### config.mk
export PLATFORM = ihp-sg13g2
export DESIGN_NAME = refresh_arbiter
export DESIGN_NICKNAME = d
export VERILOG_FILES = /design/src/rtl/refresh_arbiter.sv
export SDC_FILE = /design/constraint.sdc
export NUM_CORES = 1
export LEC_CHECK = 0
export BUFFER_PORTS_ARGS = -buffer_cell sg13g2_buf_2
export CAP_MARGIN = 25
export CORE_MARGIN = 18
export CORE_UTILIZATION = 33
export DETAILED_ROUTE_END_ITERATION = 10
export GPL_TIMING_DRIVEN = 0
export PLACE_DENSITY_LB_ADDON = 0.1
export SETUP_SLACK_MARGIN = 0.15
export SYNTH_ARGS = -nofsm -noshare
export SYNTH_HDL_FRONTEND = slang
export SYNTH_SLANG_ARGS = --single-unit
### constraint.sdc
create_clock -name clk -period 1.2 [get_ports clk]
set_input_delay 0.24 -clock clk [delete_from_list [all_inputs] [get_ports clk]]
set_output_delay 0.24 -clock clk [all_outputs]
set_load 0.01 [all_outputs]
### src/rtl/refresh_arbiter.sv
// Shares the DDR4 command bundle between the scheduler and a tREFI-driven refresh engine.
// Latency: zero-cycle passthrough when idle; PALL one cycle after hold_ack, REF TRP_CYC+1 cycles later.
// Backpressure: hold_req/hold_ack handshake; scheduler slots presented while busy are dropped and flagged.
module refresh_arbiter #(
    parameter int BG_WIDTH     = 2,
    parameter int BANK_WIDTH   = 2,
    parameter int COL_WIDTH    = 10,
    parameter int ROW_WIDTH    = 17,
    parameter int TREFI_CYC    = 2340,
    parameter int TRP_CYC      = 4,
    parameter int TRFC_CYC     = 105,
    parameter int MAX_POSTPONE = 8
) (
    input  logic                    clk,
    input  logic                    rst,
    input  logic                    ref_en,
    input  logic [3:0]              s_write,
    input  logic [3:0]              s_read,
    input  logic [3:0]              s_pre,
    input  logic [3:0]              s_act,
    input  logic [3:0]              s_ref,
    input  logic [3:0]              s_zq,
    input  logic [3:0]              s_nop,
    input  logic [3:0]              s_ap,
    input  logic [3:0]              s_pall,
    input  logic [3:0]              s_half_bl,
    input  logic [4*BG_WIDTH-1:0]   s_bg,
    input  logic [4*BANK_WIDTH-1:0] s_bank,
    input  logic [4*COL_WIDTH-1:0]  s_col,
    input  logic [4*ROW_WIDTH-1:0]  s_row,
    output logic                    hold_req,
    input  logic                    hold_ack,
    output logic [3:0]              ddr_write,
    output logic [3:0]              ddr_read,
    output logic [3:0]              ddr_pre,
    output logic [3:0]              ddr_act,
    output logic [3:0]              ddr_ref,
    output logic [3:0]              ddr_zq,
    output logic [3:0]              ddr_nop,
    output logic [3:0]              ddr_ap,
    output logic [3:0]              ddr_pall,
    output logic [3:0]              ddr_half_bl,
    output logic [4*BG_WIDTH-1:0]   ddr_bg,
    output logic [4*BANK_WIDTH-1:0] ddr_bank,
    output logic [4*COL_WIDTH-1:0]  ddr_col,
    output logic [4*ROW_WIDTH-1:0]  ddr_row,
    output logic [3:0]              ref_pending,
    output logic                    ref_busy,
    output logic                    err_overflow,
    output logic                    err_drop
);

    localparam int REFI_W   = $clog2(TREFI_CYC + 1);
    localparam int WAIT_MAX = (TRP_CYC > TRFC_CYC) ? TRP_CYC : TRFC_CYC;
    localparam int WAIT_W   = $clog2(WAIT_MAX + 1);

    typedef enum logic [2:0] {IDLE, HOLD, PALL, WAIT_RP, REF, WAIT_RFC} state_t;

    typedef struct packed {
        logic [3:0]              wr;
        logic [3:0]              rd;
        logic [3:0]              pre;
        logic [3:0]              act;
        logic [3:0]              rf;
        logic [3:0]              zq;
        logic [3:0]              nop;
        logic [3:0]              ap;
        logic [3:0]              pall;
        logic [3:0]              half_bl;
        logic [4*BG_WIDTH-1:0]   bg;
        logic [4*BANK_WIDTH-1:0] bank;
        logic [4*COL_WIDTH-1:0]  col;
        logic [4*ROW_WIDTH-1:0]  row;
    } cmd_bundle_t;

    state_t              state, state_nxt;
    cmd_bundle_t         s_cmd, arb_cmd, ddr_cmd;
    logic [REFI_W-1:0]   refi_cnt;
    logic [WAIT_W-1:0]   wait_cnt;
    logic                tick, at_max, ref_issue, wait_done, busy_state, s_active;

    assign tick       = ref_en && (refi_cnt == REFI_W'(TREFI_CYC - 1));
    assign at_max     = (ref_pending == 4'(MAX_POSTPONE));
    assign ref_issue  = (state == REF);
    assign wait_done  = (wait_cnt == '0);
    assign busy_state = (state == PALL) || (state == WAIT_RP) || (state == REF) || (state == WAIT_RFC);
    // Reset forces passthrough immediately so the scheduler never sees a stale refresh bundle.
    assign ref_busy   = busy_state && !rst;
    assign s_active   = |(s_write | s_read | s_pre | s_act | s_ref | s_zq | s_pall);

    always_comb begin
        s_cmd.wr      = s_write;
        s_cmd.rd      = s_read;
        s_cmd.pre     = s_pre;
        s_cmd.act     = s_act;
        s_cmd.rf      = s_ref;
        s_cmd.zq      = s_zq;
        s_cmd.nop     = s_nop;
        s_cmd.ap      = s_ap;
        s_cmd.pall    = s_pall;
        s_cmd.half_bl = s_half_bl;
        s_cmd.bg      = s_bg;
        s_cmd.bank    = s_bank;
        s_cmd.col     = s_col;
        s_cmd.row     = s_row;
    end

    always_ff @(posedge clk) begin
        if (rst) state <= IDLE;
        else     state <= state_nxt;
    end

    always_comb begin
        state_nxt   = state;
        arb_cmd     = '0;
        arb_cmd.nop = 4'b1111;
        case (state)
            IDLE:     if (ref_pending != 4'd0) state_nxt = HOLD;
            HOLD:     if (hold_ack) state_nxt = PALL;
            PALL: begin
                arb_cmd.pre  = 4'b0001;
                arb_cmd.pall = 4'b0001;
                arb_cmd.nop  = 4'b1110;
                state_nxt    = WAIT_RP;
            end
            WAIT_RP:  if (wait_done) state_nxt = REF;
            REF: begin
                arb_cmd.rf  = 4'b0001;
                arb_cmd.nop = 4'b1110;
                state_nxt   = WAIT_RFC;
            end
            // Banks stay closed across a burst, so further REFs skip the PALL.
            WAIT_RFC: if (wait_done) state_nxt = (ref_pending != 4'd0) ? REF : IDLE;
            default:  state_nxt = IDLE;
        endcase
    end

    assign ddr_cmd = ref_busy ? arb_cmd : s_cmd;

    always_ff @(posedge clk) begin
        if (rst) begin
            refi_cnt     <= '0;
            ref_pending  <= 4'd0;
            hold_req     <= 1'b0;
            wait_cnt     <= '0;
            err_overflow <= 1'b0;
            err_drop     <= 1'b0;
        end else begin
            hold_req <= (state_nxt != IDLE);
            if (ref_en) refi_cnt <= tick ? '0 : refi_cnt + 1'b1;
            // A tick coinciding with a REF cancels out.
            if (tick && !ref_issue && !at_max) ref_pending <= ref_pending + 4'd1;
            else if (ref_issue && !tick)       ref_pending <= ref_pending - 4'd1;
            if (tick && at_max)        err_overflow <= 1'b1;
            if (ref_busy && s_active)  err_drop     <= 1'b1;
            if (state == PALL)         wait_cnt <= WAIT_W'(TRP_CYC - 1);
            else if (state == REF)     wait_cnt <= WAIT_W'(TRFC_CYC - 1);
            else if (!wait_done)       wait_cnt <= wait_cnt - 1'b1;
        end
    end

    assign ddr_write   = ddr_cmd.wr;
    assign ddr_read    = ddr_cmd.rd;
    assign ddr_pre     = ddr_cmd.pre;
    assign ddr_act     = ddr_cmd.act;
    assign ddr_ref     = ddr_cmd.rf;
    assign ddr_zq      = ddr_cmd.zq;
    assign ddr_nop     = ddr_cmd.nop;
    assign ddr_ap      = ddr_cmd.ap;
    assign ddr_pall    = ddr_cmd.pall;
    assign ddr_half_bl = ddr_cmd.half_bl;
    assign ddr_bg      = ddr_cmd.bg;
    assign ddr_bank    = ddr_cmd.bank;
    assign ddr_col     = ddr_cmd.col;
    assign ddr_row     = ddr_cmd.row;

endmodule

==> results of run 1 <==
critical path, cell delays in order, from the launching register on:
cell and delay [ps]:
sg13g2_dfrbpq_2 210, sg13g2_inv_4 30, sg13g2_nand2_2 40, sg13g2_a21oi_2 90, sg13g2_buf_8 100, sg13g2_buf_16 90
sg13g2_buf_16 80, sg13g2_buf_16 70, sg13g2_nor2b_1 80, sg13g2_buf_2 120
flip-flops by register name, summed over array words and instances (netlist names):
name and flops:
refi_cnt 12, wait_cnt 7, ref_pending 4, state 3, err_drop 1, err_overflow 1, hold_req 1
power by group:
group          switching [W]  internal (W)
combinational       0.000457      0.000601
sequential         0.0000326       0.00139
clock               0.000240      0.000281
total               0.000729       0.00227
area by class of cell:
cell class | count | area share [%]
buffer | 26 | 7.17
clock buffer | 9 | 1.24
clock inverter | 3 | 0.155
inverter | 10 | 0.602
multi-input combinational | 304 | 31.7
sequential | 29 | 13.6
tie | 29 | 1.99
timing repair buffer | 404 | 43.5
Yosys cell counts (all sizes together):
library cell	instances
a21o	4
a21oi	13
a22oi	2
and2	5
and4	1
buf	26
dfrbpq	29
inv	10
mux2	9
nand2	15
nand2b	6
nand3	9
nand3b	1
nand4	4
nor2	21
nor2b	162
nor3	8
nor4	12
o21ai	13
or2	6
or3	1
tiehi	1
xnor2	7
xor2	5
metrics by stage:
step	cells	power (W)	hold slack, ps
after floorplan	398	0.00179	288
after global placement	737	0.00226	286
after detailed placement	763	0.00228	292
after CTS	796	0.00285	226
after global routing	814	0.00312	213
final	814	0.00300	233
layer usage:
layer | routed length [um] | GRT usage (%)
Metal2 | 14000 | 34.4
Metal3 | 10900 | 19.9
Metal4 | 1750 | 1.33
Metal5 | 279 | 0.612
how the worst max path moves through the flow:
stage / start / to / slack [ps] / cells past startpoint
2_1_floorplan: ref_en / ref_pending[3] / 60 / 6
3_3_place_gp: ref_en / ref_pending[2] / -130 / 7
3_5_place_dp: state[2] / ddr_read[0] / -310 / 9
4_1_cts: state[2] / ddr_act[1] / -160 / 9
5_1_grt: state[2] / ddr_row[10] / -250 / 9
6_report: state[1] / ddr_row[10] / -190 / 9
logic make-up (layout without fill, tap and decap cells):
logic type / after synthesis / after routing / synth area share [%]
simple gates: 251 / 251 / 49.3
xor+xnor: 12 / 12 / 3.76
mux: 9 / 9 / 3.52
flops: 29 / 29 / 30.6
compound gates: 32 / 32 / 6.65
other cells: 1 / 29 / 0.157
buf+inv: 36 / 452 / 5.99
what timing repair did:
action	CTS	global route
setup endpoints to repair	188	185
resized for setup	157	114
pin swaps	11	15
setup buffers	21	18
==> impl_results.html, run 1 <==
<table>
<tr><th>Metric</th><th>Value</th></tr>
<tr><th colspan="2">Final layout</th></tr>
<tr><td>Most common library cell in the layout ignoring fill and taps</td><td>sg13g2_buf_2</td></tr>
<tr><td>Share of cells above drive strength 1</td><td>64.6%</td></tr>
<tr><td>Number of filler cells placed in the layout</td><td>581</td></tr>
<tr><td>Synthesis-to-finish area growth</td><td>128%</td></tr>
<tr><td>Final cell utilization of the core</td><td>76.3%</td></tr>
<tr><td>Area used by multi-input combinational logic</td><td>0.00335 mm2</td></tr>
<tr><td>Antenna diode count</td><td>0</td></tr>
<tr><td>Most frequent cells in the layout</td><td>sg13g2_buf_2, sg13g2_nor2b_2, sg13g2_nor2b_1</td></tr>
<tr><td>Number of nets in the layout</td><td>981</td></tr>
<tr><td>Sequential Area</td><td>0.00144 mm2</td></tr>
<tr><td>Design Area, Final</td><td>0.0106 mm2</td></tr>
<tr><th colspan="2">Routing</th></tr>
<tr><td>Post-DR vias/cell</td><td>5.34</td></tr>
<tr><td>Detailed-route wire length</td><td>26900 um</td></tr>
<tr><td>Number of search-and-repair iterations in the first detailed-routing pass</td><td>4</td></tr>
<tr><td>Average wire per standard cell</td><td>33.0 um</td></tr>
<tr><td>Final antenna-violating net count</td><td>0</td></tr>
<tr><td>DRC marker count from the first detailed-route iteration</td><td>323</td></tr>
<tr><td>Vias after detailed routing</td><td>4343</td></tr>
<tr><td>Total DRC errors in the routed layout</td><td>0</td></tr>
<tr><th colspan="2">Setup path</th></tr>
<tr><td>Setup slack of the most critical reg-to-reg path</td><td>70 ps</td></tr>
<tr><td>Highest net fanout along the worst path</td><td>8</td></tr>
<tr><td>Worst reg-to-reg path cell count</td><td>6</td></tr>
<tr><td>Data arrival at the endpoint of the critical path</td><td>1150 ps</td></tr>
<tr><td>Nature of the critical path startpoint</td><td>flop</td></tr>
<tr><td>Endpoint of the worst-slack reg-to-reg timing path</td><td>ref_pending[2]</td></tr>
<tr><td>Critical setup path kind</td><td>flop to output pin</td></tr>
<tr><td>Required time of the critical path</td><td>960 ps</td></tr>
<tr><td>Reg2reg start</td><td>refi_cnt[1]</td></tr>
<tr><td>Nature of the critical path endpoint</td><td>output pin</td></tr>
<tr><th colspan="2">Clock tree</th></tr>
<tr><td>Root buf cell</td><td>sg13g2_buf_4</td></tr>
<tr><td>Number of sinks on the clock net</td><td>29</td></tr>
<tr><td>Number of buffers inserted by hold repair at cts</td><td>0</td></tr>
<tr><td>Clk Latency, worst-skew pair</td><td>220 ps</td></tr>
<tr><td>Clock buffers created by TritonCTS</td><td>9</td></tr>
<tr><td>Number of H-tree branching levels</td><td>3</td></tr>
<tr><td>Clock Pin Slew Worst Setup and Hold Paths</td><td>40 ps</td></tr>
<tr><td>CTS tree</td><td>built</td></tr>
<tr><td>Clock Path Buffers</td><td>2</td></tr>
<tr><th colspan="2">GRT</th></tr>
<tr><td>Antenna violations before repair</td><td>0</td></tr>
<tr><td>GR Util All Layers</td><td>13.6%</td></tr>
<tr><td>Number of global-route vias before repair</td><td>4033</td></tr>
<tr><td>Wire length of the first global-routing pass</td><td>34200 um</td></tr>
<tr><td>Grt total ovfl</td><td>0</td></tr>
<tr><td>Largest net degree at the start of global routing</td><td>9</td></tr>
<tr><th colspan="2">Power and ir drop</th></tr>
<tr><td>Leakage power figure</td><td>342 nW</td></tr>
<tr><td>Power per unit of standard cell area</td><td>284 mW/mm2</td></tr>
<tr><td>Worst VDD drop</td><td>9.96 mV</td></tr>
<tr><th colspan="2">Placement</th></tr>
<tr><td>Worst setup timing slack at the placement stage</td><td>-310 ps</td></tr>
<tr><td>Count of buffers from port buffering</td><td>339</td></tr>
<tr><td>Last weighted congestion value of the routability-driven placer</td><td>0.784</td></tr>
<tr><td>Cell area after placement</td><td>0.00810 mm2</td></tr>
<tr><td>HPWL after DPL</td><td>21000 um</td></tr>
<tr><th colspan="2">Floorplan</th></tr>
<tr><td>Die Width</td><td>155 um</td></tr>
<tr><td>Std-Cell Core Area</td><td>0.0138 mm2</td></tr>
<tr><td>Full die area</td><td>0.0239 mm2</td></tr>
<tr><td>Tap Count</td><td>0</td></tr>
<tr><td>Effective utilization at floorplan</td><td>33.5%</td></tr>
<tr><td>I/O pin count</td><td>340</td></tr>
<tr><td>Die Y-Extent</td><td>155 um</td></tr>
<tr><td>FP Rows</td><td>31</td></tr>
<tr><th colspan="2">Timing</th></tr>
<tr><td>Slew @ Worst Pin</td><td>234 ps</td></tr>
<tr><td>Fraction of the cycle the final worst path needs</td><td>116%</td></tr>
<tr><td>Fin crit period</td><td>1390 ps</td></tr>
<tr><td>Slew Limit Headroom</td><td>90.7%</td></tr>
<tr><td>Setup_tns</td><td>-21340 ps</td></tr>
<tr><td>Number of endpoints with negative hold slack in the final report</td><td>0</td></tr>
<tr><td>Final setup viols</td><td>164</td></tr>
<tr><td>Skew final</td><td>3.93 ps</td></tr>
<tr><td>Number of max-slew violations in the final report</td><td>0</td></tr>
<tr><td>Achievable clock frequency</td><td>719 MHz</td></tr>
<tr><td>Number of max-fanout violations in the final report</td><td>0</td></tr>
<tr><td>Unrepaired setup endpoints after global routing</td><td>true</td></tr>
<tr><td>Minimum setup slack in the final design</td><td>-190 ps</td></tr>
<tr><th colspan="2">Hold path</th></tr>
<tr><td>Min-Delay Endpoint</td><td>refi_cnt[0]</td></tr>
<tr><td>Critical hold path startpoint</td><td>ref_en</td></tr>
<tr><td>Hold WC Path Type</td><td>primary input to flop</td></tr>
<tr><td>Number of cells traversed by the worst hold path</td><td>3</td></tr>
<tr><th colspan="2">Synthesis</th></tr>
<tr><td>Number of distinct library cell variants in the gate-level netlist after synthesis</td><td>30</td></tr>
<tr><td>Share of the synthesized area in the top cell type</td><td>31.7%</td></tr>
<tr><td>Synth area leader</td><td>sg13g2_nor2b_1</td></tr>
<tr><td>Share of the yosys chip area belonging to registers</td><td>30.6%</td></tr>
<tr><td>Number of instances in the synthesized netlist</td><td>370</td></tr>
<tr><td>Synth Cell Area</td><td>0.00464 mm2</td></tr>
<tr><td>Number of warnings printed during yosys synthesis</td><td>1</td></tr>
<tr><td>Synth top area cells</td><td>sg13g2_nor2b_1, sg13g2_dfrbpq_1, sg13g2_mux2_1</td></tr>
<tr><td>Flop and latch count out of synthesis</td><td>29</td></tr>
<tr><td>Post-synthesis area per instance</td><td>12.5 um2</td></tr>
<tr><th colspan="2">Flow run</th></tr>
<tr><td>MaxCap Viol Count</td><td>0</td></tr>
<tr><th colspan="2">Status</th></tr>
<tr><td>Outcome</td><td>complete, but fails checks</td></tr>
<tr><td>Violated checks</td><td>setup timing</td></tr>
</table>
No activity file was read; power rests on OpenSTA's default activity.
==> run 2, diff against run 1 <==
--- a/config.mk
+++ b/config.mk
@@ -12,6 +12,7 @@
 export DETAILED_ROUTE_END_ITERATION = 10
 export GPL_TIMING_DRIVEN = 0
 export PLACE_DENSITY_LB_ADDON = 0.1
+export REMOVE_ABC_BUFFERS = 1
 export SETUP_SLACK_MARGIN = 0.15
 export SYNTH_ARGS = -nofsm -noshare
 export SYNTH_HDL_FRONTEND = slang
==> run 2 against run 1 <==
Against the previous run:
- the run still ends with setup timing unresolved
- clock power is 2% lower
- final area up 3.8%
- combinational power hardly changed
- utilization grew 2.9 points
- critical path depth rose by 10
- clock skew is 2.3 ps higher
- total power is 0.85% lower
- critical endpoint is now wait_cnt[1]
==> impl_results.html, run 2 (synthesized netlist as in run 1, its figures left out) <==
<table>
<tr><th>Metric</th><th>Value</th></tr>
<tr><th colspan="2">Status</th></tr>
<tr><td>Outcome</td><td>complete, but fails checks</td></tr>
<tr><td>Violated checks</td><td>setup timing</td></tr>
<tr><th colspan="2">GRT</th></tr>
<tr><td>Antenna violations before repair</td><td>0 (unchanged)</td></tr>
<tr><td>Grt total ovfl</td><td>0 (unchanged)</td></tr>
<tr><td>GR Util All Layers</td><td>13.2% (-0.39 points)</td></tr>
<tr><td>Number of global-route vias before repair</td><td>4159 (+3.1%)</td></tr>
<tr><td>Largest net degree at the start of global routing</td><td>9 (unchanged)</td></tr>
<tr><td>Wire length of the first global-routing pass</td><td>33500 um (-2.0%)</td></tr>
<tr><th colspan="2">Routing</th></tr>
<tr><td>DRC marker count from the first detailed-route iteration</td><td>312 (-3.4%)</td></tr>
<tr><td>Average wire per standard cell</td><td>32.9 um (-0.49%)</td></tr>
<tr><td>Total DRC errors in the routed layout</td><td>0 (unchanged)</td></tr>
<tr><td>Detailed-route wire length</td><td>27500 um (+2.1%)</td></tr>
<tr><td>Final antenna-violating net count</td><td>0 (unchanged)</td></tr>
<tr><td>Number of search-and-repair iterations in the first detailed-routing pass</td><td>4 (unchanged)</td></tr>
<tr><td>Post-DR vias/cell</td><td>5.29 (-0.92%)</td></tr>
<tr><td>Vias after detailed routing</td><td>4414 (+1.6%)</td></tr>
<tr><th colspan="2">Floorplan</th></tr>
<tr><td>Tap Count</td><td>0 (unchanged)</td></tr>
<tr><td>I/O pin count</td><td>340 (unchanged)</td></tr>
<tr><td>Die Y-Extent</td><td>155 um (unchanged)</td></tr>
<tr><td>Die Width</td><td>155 um (unchanged)</td></tr>
<tr><td>Full die area</td><td>0.0239 mm2 (unchanged)</td></tr>
<tr><td>Effective utilization at floorplan</td><td>33.5% (unchanged)</td></tr>
<tr><td>Std-Cell Core Area</td><td>0.0138 mm2 (unchanged)</td></tr>
<tr><td>FP Rows</td><td>31 (unchanged)</td></tr>
<tr><th colspan="2">Power and ir drop</th></tr>
<tr><td>Leakage power figure</td><td>333 nW (-2.8%)</td></tr>
<tr><td>Power per unit of standard cell area</td><td>272 mW/mm2 (-4.5%)</td></tr>
<tr><td>Design Power</td><td>0.00297 W (-0.85%)</td></tr>
<tr><td>Worst VDD drop</td><td>7.06 mV (-29%)</td></tr>
<tr><th colspan="2">Final layout</th></tr>
<tr><td>Final cell utilization of the core</td><td>79.2% (+2.9 points)</td></tr>
<tr><td>Number of filler cells placed in the layout</td><td>517 (-11%)</td></tr>
<tr><td>Flip-flop count of the largest register after layout</td><td>12 (unchanged)</td></tr>
<tr><td>Antenna diode count</td><td>0 (unchanged)</td></tr>
<tr><td>Synthesis-to-finish area growth</td><td>136%</td></tr>
<tr><td>Register ranked first by flip-flop count</td><td>refi_cnt</td></tr>
<tr><td>Most frequent cells in the layout</td><td>sg13g2_buf_2, sg13g2_nor2b_2, sg13g2_buf_1</td></tr>
<tr><td>Most common library cell in the layout ignoring fill and taps</td><td>sg13g2_buf_2</td></tr>
<tr><td>Design Area, Final</td><td>0.0110 mm2 (+3.8%)</td></tr>
<tr><td>Number of nets in the layout</td><td>1002 (+2.1%)</td></tr>
<tr><td>Top flop regs</td><td>refi_cnt: 12 flops, wait_cnt: 7 flops, ref_pending: 4 flops</td></tr>
<tr><td>Final standard cell count with taps included and fillers excluded</td><td>835 (+2.6%)</td></tr>
<tr><td>Share of cells above drive strength 1</td><td>65.3% (+0.65 points)</td></tr>
<tr><th colspan="2">Setup path</th></tr>
<tr><td>Reg2reg start</td><td>state[1]</td></tr>
<tr><td>Slowest cell on the critical path</td><td>sg13g2_dfrbpq_1</td></tr>
<tr><td>Worst path max stage delay</td><td>190 ps (-20 ps)</td></tr>
<tr><td>Critical setup path kind</td><td>flop to flop</td></tr>
<tr><td>Worst path cell trace</td><td>buf_2 -&gt; inv_2 -&gt; buf_1 -&gt; buf_1 -&gt; buf_1 -&gt; buf_1 -&gt; buf_1 -&gt; buf_1 -&gt; buf_1 -&gt; buf_1 -&gt; buf_1 -&gt; buf_2 -&gt; buf_1 -&gt; buf_1 -&gt; buf_1 -&gt; buf_2 -&gt; o21ai_1 -&gt; nand2_1 -&gt; a21oi_1</td></tr>
<tr><td>Buf/Inv on CP</td><td>16 (+10)</td></tr>
<tr><td>Highest net fanout along the worst path</td><td>3 (-5)</td></tr>
<tr><td>Setup slack of the most critical reg-to-reg path</td><td>-430 ps (-500 ps)</td></tr>
<tr><td>Required time of the critical path</td><td>1300 ps (+340 ps)</td></tr>
<tr><td>Nature of the critical path endpoint</td><td>flop</td></tr>
<tr><td>Endpoint of the worst-slack reg-to-reg timing path</td><td>wait_cnt[1]</td></tr>
<tr><td>Nature of the critical path startpoint</td><td>flop</td></tr>
<tr><td>Cell occurring most often along the worst timing path</td><td>sg13g2_buf_1</td></tr>
<tr><td>Data arrival at the endpoint of the critical path</td><td>1720 ps (+570 ps)</td></tr>
<tr><td>Category of cells accounting for the largest share of critical-path delay</td><td>buffers and inverters</td></tr>
<tr><td>Worst reg-to-reg path cell count</td><td>19 (+13)</td></tr>
<tr><th colspan="2">Clock tree</th></tr>
<tr><td>CTS tree</td><td>built</td></tr>
<tr><td>Number of H-tree branching levels</td><td>3 (unchanged)</td></tr>
<tr><td>Clock Pin Slew Worst Setup and Hold Paths</td><td>40 ps (about the same)</td></tr>
<tr><td>Clock Path Buffers</td><td>2 (unchanged)</td></tr>
<tr><td>Number of sinks on the clock net</td><td>29 (unchanged)</td></tr>
<tr><td>Root buf cell</td><td>sg13g2_buf_4</td></tr>
<tr><td>Clock buffers created by TritonCTS</td><td>9 (unchanged)</td></tr>
<tr><td>Number of buffers inserted by hold repair at cts</td><td>0 (unchanged)</td></tr>
<tr><td>Clk Latency, worst-skew pair</td><td>220 ps (about the same)</td></tr>
<tr><th colspan="2">Timing</th></tr>
<tr><td>Skew final</td><td>6.26 ps (+2.32 ps)</td></tr>
<tr><td>Fin crit period</td><td>1630 ps (+237 ps)</td></tr>
<tr><td>Slew Limit Headroom</td><td>89.2% (-1.5 points)</td></tr>
<tr><td>Slew @ Worst Pin</td><td>271 ps (+36.6 ps)</td></tr>
<tr><td>Achievable clock frequency</td><td>615 MHz (-15%)</td></tr>
<tr><td>Final hold slack</td><td>231 ps (-1.86 ps)</td></tr>
<tr><td>Fraction of the cycle the final worst path needs</td><td>136% (+20 points)</td></tr>
<tr><td>Number of max-fanout violations in the final report</td><td>0 (unchanged)</td></tr>
<tr><td>Number of max-slew violations in the final report</td><td>0 (unchanged)</td></tr>
<tr><td>Minimum setup slack in the final design</td><td>-427 ps (-237 ps)</td></tr>
<tr><td>Number of endpoints with negative hold slack in the final report</td><td>0 (unchanged)</td></tr>
<tr><td>Unrepaired setup endpoints after global routing</td><td>true</td></tr>
<tr><td>Final setup viols</td><td>166 (+1.2%)</td></tr>
<tr><th colspan="2">Hold path</th></tr>
<tr><td>Hold WC Path Type</td><td>primary input to flop</td></tr>
<tr><td>Critical hold path startpoint</td><td>ref_en</td></tr>
<tr><td>Number of cells traversed by the worst hold path</td><td>3 (unchanged)</td></tr>
<tr><td>Min-Delay Endpoint</td><td>refi_cnt[0]</td></tr>
<tr><th colspan="2">Placement</th></tr>
<tr><td>Placed cell count</td><td>751 (-1.6%)</td></tr>
<tr><td>HPWL after DPL</td><td>20600 um (-1.9%)</td></tr>
<tr><td>Cell area after placement</td><td>0.00798 mm2 (-1.5%)</td></tr>
<tr><td>Count of buffers from port buffering</td><td>339 (unchanged)</td></tr>
<tr><td>Last weighted congestion value of the routability-driven placer</td><td>0.737 (-6.0%)</td></tr>
<tr><th colspan="2">Flow run</th></tr>
<tr><td>MaxCap Viol Count</td><td>0 (unchanged)</td></tr>
</table>
## run 2: what timing repair did
item,CTS,global route
setup endpoints to repair,180,184
pin swaps,13,17
resized for setup,135,173
setup buffers,39,33
## run 2: power breakdown
group / total [W] / internal (W) / switching, W
combinational: 0.00104 / 0.000594 / 0.000449
sequential: 0.00142 / 0.00139 / 0.0000336
clock: 0.000511 / 0.000281 / 0.000230
## run 2: layout make-up
type                       instances  area, um2  share of cell area [%]
clock inverter                     3       16.3                   0.149
clock buffer                       9        131                    1.19
tie                               29        210                    1.92
inverter                          10       61.7                   0.563
sequential                        29       1430                    13.0
multi-input combinational        304       3410                    31.1
timing repair buffer             451       5700                    52.0
## run 2: tightest hold or removal path: stages
cell            delay (ps)
sg13g2_buf_2            70
sg13g2_xnor2_1          80
sg13g2_nor2_1           30
## run 2: worst max path at each step
stage	from	end	slack [ps]	cells after the start
5_1_grt	state[1]	wait_cnt[1]	-530	19
3_5_place_dp	rst	ddr_row[62]	-650	10
4_1_cts	state[1]	ddr_ref[0]	-270	10
6_report	state[1]	wait_cnt[1]	-430	19
2_1_floorplan	state[2]	ddr_nop[0]	-2930	3
3_3_place_gp	rst	ddr_nop[0]	-4090	4
## run 2: layer usage
| layer | track usage [%] | up-vias | wire, um |
|---|---|---|---|
| Metal5 | 0 | - | 79 |
| Metal2 | 32.1 | 2079 | 14000 |
| Metal1 | - | 2113 | - |
| Metal3 | 21.5 | 216 | 11700 |
| Metal4 | 0.521 | 6 | 1720 |
## run 2: per-stage QoR
stage / setup WS [ps] / setup TNS (ps)
final: -427 / -48350
after global routing: -528 / -60130
after CTS: -266 / -31240
after detailed placement: -648 / -71550
after global placement: -4090 / -633190
after floorplan: -2930 / -452990
==> run 3, diff against run 2 <==
--- a/config.mk
+++ b/config.mk
@@ -14,6 +14,7 @@
 export PLACE_DENSITY_LB_ADDON = 0.1
 export REMOVE_ABC_BUFFERS = 1
 export SETUP_SLACK_MARGIN = 0.15
+export SKIP_LAST_GASP = 1
 export SYNTH_ARGS = -nofsm -noshare
 export SYNTH_HDL_FRONTEND = slang
 export SYNTH_SLANG_ARGS = --single-unit
==> run 3 against run 2 <==
Against the previous run:
- final area fell by 0.89%
- global-route usage about the same
- via count is 2.5% lower
- utilization down 0.71 points
- worst setup slack improved by 61 ps
- die area is the same
- the flow still finishes with violations (setup timing)
- clock power hardly changed
- non-clock buffer count did not move
- total power decreased by 0.34%
- first-iteration DRC count shrank 19%
==> impl_results.html, run 3 (synthesized netlist as in run 1, its figures left out) <==
<table>
<tr><th>Metric</th><th>Value</th></tr>
<tr><th colspan="2">Clock tree</th></tr>
<tr><td>Number of sinks on the clock net</td><td>29 (unchanged)</td></tr>
<tr><td>Clock buffers created by TritonCTS</td><td>9 (unchanged)</td></tr>
<tr><td>Clk Latency, worst-skew pair</td><td>220 ps (about the same)</td></tr>
<tr><td>Number of H-tree branching levels</td><td>3 (unchanged)</td></tr>
<tr><td>Clock Pin Slew Worst Setup and Hold Paths</td><td>40 ps (about the same)</td></tr>
<tr><td>CTS tree</td><td>built</td></tr>
<tr><td>Root buf cell</td><td>sg13g2_buf_4</td></tr>
<tr><td>Clock Path Buffers</td><td>2 (unchanged)</td></tr>
<tr><th colspan="2">Timing</th></tr>
<tr><td>Number of max-fanout violations in the final report</td><td>0 (unchanged)</td></tr>
<tr><td>Final hold slack</td><td>232 ps (+0.503 ps)</td></tr>
<tr><td>Achievable clock frequency</td><td>639 MHz (+3.9%)</td></tr>
<tr><td>Slew Limit Headroom</td><td>90.4% (+1.2 points)</td></tr>
<tr><td>Fin crit period</td><td>1570 ps (-60.8 ps)</td></tr>
<tr><td>Final setup viols</td><td>164 (-1.2%)</td></tr>
<tr><td>Slew @ Worst Pin</td><td>241 ps (-30.4 ps)</td></tr>
<tr><td>Unrepaired setup endpoints after global routing</td><td>true</td></tr>
<tr><td>Number of endpoints with negative hold slack in the final report</td><td>0 (unchanged)</td></tr>
<tr><td>Fraction of the cycle the final worst path needs</td><td>130% (-5.1 points)</td></tr>
<tr><td>Number of max-slew violations in the final report</td><td>0 (unchanged)</td></tr>
<tr><td>Minimum setup slack in the final design</td><td>-366 ps (+60.8 ps)</td></tr>
<tr><td>Skew final</td><td>5.82 ps (-0.437 ps)</td></tr>
<tr><th colspan="2">Floorplan</th></tr>
<tr><td>Std-Cell Core Area</td><td>0.0138 mm2 (unchanged)</td></tr>
<tr><td>Die Y-Extent</td><td>155 um (unchanged)</td></tr>
<tr><td>Tap Count</td><td>0 (unchanged)</td></tr>
<tr><td>Full die area</td><td>0.0239 mm2 (unchanged)</td></tr>
<tr><td>I/O pin count</td><td>340 (unchanged)</td></tr>
<tr><td>Effective utilization at floorplan</td><td>33.5% (unchanged)</td></tr>
<tr><td>FP Rows</td><td>31 (unchanged)</td></tr>
<tr><td>Die Width</td><td>155 um (unchanged)</td></tr>
<tr><th colspan="2">Final layout</th></tr>
<tr><td>Flip-flop count of the largest register after layout</td><td>12 (unchanged)</td></tr>
<tr><td>Register ranked first by flip-flop count</td><td>refi_cnt</td></tr>
<tr><td>Most common library cell in the layout ignoring fill and taps</td><td>sg13g2_buf_2</td></tr>
<tr><td>Most frequent cells in the layout</td><td>sg13g2_buf_2, sg13g2_nor2b_2, sg13g2_buf_1</td></tr>
<tr><td>Antenna diode count</td><td>0 (unchanged)</td></tr>
<tr><td>Number of nets in the layout</td><td>1002 (unchanged)</td></tr>
<tr><td>Share of cells above drive strength 1</td><td>64.0% (-1.3 points)</td></tr>
<tr><td>Top flop regs</td><td>refi_cnt: 12 flops, wait_cnt: 7 flops, ref_pending: 4 flops</td></tr>
<tr><td>Synthesis-to-finish area growth</td><td>134%</td></tr>
<tr><th colspan="2">GRT</th></tr>
<tr><td>Grt total ovfl</td><td>0 (unchanged)</td></tr>
<tr><td>Antenna violations before repair</td><td>0 (unchanged)</td></tr>
<tr><td>Wire length of the first global-routing pass</td><td>33500 um (about the same)</td></tr>
<tr><td>Largest net degree at the start of global routing</td><td>9 (unchanged)</td></tr>
<tr><td>Number of global-route vias before repair</td><td>4158 (-0.024%)</td></tr>
<tr><td>GR Util All Layers</td><td>13.2% (about the same)</td></tr>
<tr><th colspan="2">Setup path</th></tr>
<tr><td>Endpoint of the worst-slack reg-to-reg timing path</td><td>wait_cnt[1]</td></tr>
<tr><td>Critical setup path kind</td><td>flop to flop</td></tr>
<tr><td>Reg2reg start</td><td>state[1]</td></tr>
<tr><td>Nature of the critical path endpoint</td><td>flop</td></tr>
<tr><td>Worst reg-to-reg path cell count</td><td>19 (unchanged)</td></tr>
<tr><td>Data arrival at the endpoint of the critical path</td><td>1660 ps (-60 ps)</td></tr>
<tr><td>Nature of the critical path startpoint</td><td>flop</td></tr>
<tr><td>Highest net fanout along the worst path</td><td>3 (unchanged)</td></tr>
<tr><td>Required time of the critical path</td><td>1300 ps (about the same)</td></tr>
<tr><td>Setup slack of the most critical reg-to-reg path</td><td>-370 ps (+60 ps)</td></tr>
<tr><th colspan="2">Hold path</th></tr>
<tr><td>Min-Delay Endpoint</td><td>refi_cnt[0]</td></tr>
<tr><td>Hold WC Path Type</td><td>primary input to flop</td></tr>
<tr><td>Number of cells traversed by the worst hold path</td><td>3 (unchanged)</td></tr>
<tr><td>Critical hold path startpoint</td><td>ref_en</td></tr>
<tr><th colspan="2">Routing</th></tr>
<tr><td>Detailed-route wire length</td><td>27100 um (-1.4%)</td></tr>
<tr><td>Sum of routed wire segments on Metal2</td><td>13900 um (-0.62%)</td></tr>
<tr><td>Metal4 routed wirelength</td><td>1570 um (-8.7%)</td></tr>
<tr><td>Average wire per standard cell</td><td>32.4 um (-1.4%)</td></tr>
<tr><td>DRC marker count from the first detailed-route iteration</td><td>252 (-19%)</td></tr>
<tr><td>Vias after detailed routing</td><td>4303 (-2.5%)</td></tr>
<tr><td>Number of search-and-repair iterations in the first detailed-routing pass</td><td>4 (unchanged)</td></tr>
<tr><td>Final antenna-violating net count</td><td>0 (unchanged)</td></tr>
<tr><td>Routed wire length on Metal3</td><td>11600 um (-0.64%)</td></tr>
<tr><td>Post-DR vias/cell</td><td>5.15 (-2.5%)</td></tr>
<tr><td>Total DRC errors in the routed layout</td><td>0 (unchanged)</td></tr>
<tr><th colspan="2">Placement</th></tr>
<tr><td>Last weighted congestion value of the routability-driven placer</td><td>0.737 (unchanged)</td></tr>
<tr><td>Count of buffers from port buffering</td><td>339 (unchanged)</td></tr>
<tr><td>HPWL after DPL</td><td>20600 um (unchanged)</td></tr>
<tr><th colspan="2">Flow run</th></tr>
<tr><td>MaxCap Viol Count</td><td>0 (unchanged)</td></tr>
<tr><th colspan="2">Power and ir drop</th></tr>
<tr><td>Worst VDD drop</td><td>4.37 mV (-38%)</td></tr>
<tr><td>Design Power</td><td>0.00296 W (-0.34%)</td></tr>
<tr><td>Leakage power figure</td><td>337 nW (+1.3%)</td></tr>
<tr><td>Power per unit of standard cell area</td><td>273 mW/mm2 (+0.56%)</td></tr>
<tr><th colspan="2">Status</th></tr>
<tr><td>Outcome</td><td>complete, but fails checks</td></tr>
<tr><td>Violated checks</td><td>setup timing</td></tr>
</table>
-- run 3: timing repair --
| item | 4_1_cts | 5_1_grt |
|---|---|---|
| pin swaps | 13 | 13 |
| gates resized for setup | 134 | 159 |
| setup buffers | 39 | 33 |
| hold buffers | 0 | 0 |
| endpoints found under the setup margin | 180 | 184 |
| endpoints found under the hold margin | 0 | 0 |
-- run 3: worst max-delay path: stages (launching register included) --
cell             delay, ps
sg13g2_dfrbpq_1        180
sg13g2_buf_2            90
sg13g2_inv_2            30
sg13g2_buf_1            60
sg13g2_buf_1            70
sg13g2_buf_1            60
sg13g2_buf_1            60
sg13g2_buf_1            60
sg13g2_buf_1            70
sg13g2_buf_1            70
sg13g2_buf_1            70
sg13g2_buf_1            70
sg13g2_buf_1            70
sg13g2_buf_1            60
sg13g2_buf_1            60
sg13g2_buf_1            60
sg13g2_buf_1            70
sg13g2_o21ai_1          90
sg13g2_nand2_1          60
sg13g2_a21oi_1          60
-- run 3: how the worst max path moves through the flow --
stage                  start     endpoint  cells after the start
floorplan           state[2]   ddr_nop[0]                      3
global placement         rst   ddr_nop[0]                      4
detailed placement       rst  ddr_row[62]                     10
CTS                 state[1]   ddr_ref[0]                     10
global route        state[1]  wait_cnt[1]                     19
finish              state[1]  wait_cnt[1]                     19
-- run 3: layout make-up --
type                       instances  area [um2]
timing repair buffer             451        5630
multi-input combinational        304        3380
fill                             518        2980
sequential                        29        1430
tie                               29         210
clock buffer                       9         131
inverter                          10        61.7
clock inverter                     3        16.3
-- run 3: power by group --
group / internal, W / total, W / switching, W
clock network: 0.000281 / 0.000511 / 0.000230
registers: 0.00139 / 0.00142 / 0.0000333
logic: 0.000589 / 0.00103 / 0.000445
total: 0.00226 / 0.00296 / 0.000708
-- run 3: per-stage QoR --
step,area (um2),util [%],setup WS [ps],std cells,TNS [ps]
5_1_grt,10900,78.5,-471,835,-55340
3_3_place_gp,7690,55.6,-4090,711,-633190
4_1_cts,9400,67.9,-266,802,-31240
3_5_place_dp,7980,57.7,-648,751,-71550
6_report,10900,78.5,-366,835,-42250
2_1_floorplan,4620,-,-2930,372,-452990
-- run 3: metal layers --
| layer | track usage, % | vias to the layer above | part of all wire, % |
|---|---|---|---|
| Metal2 | 32.1 | 2007 | 51 |
| Metal1 | - | 2116 | - |
| Metal5 | 0 | - | 0.0074 |
| Metal4 | 0.521 | 2 | 5.8 |
| Metal3 | 21.5 | 178 | 43 |
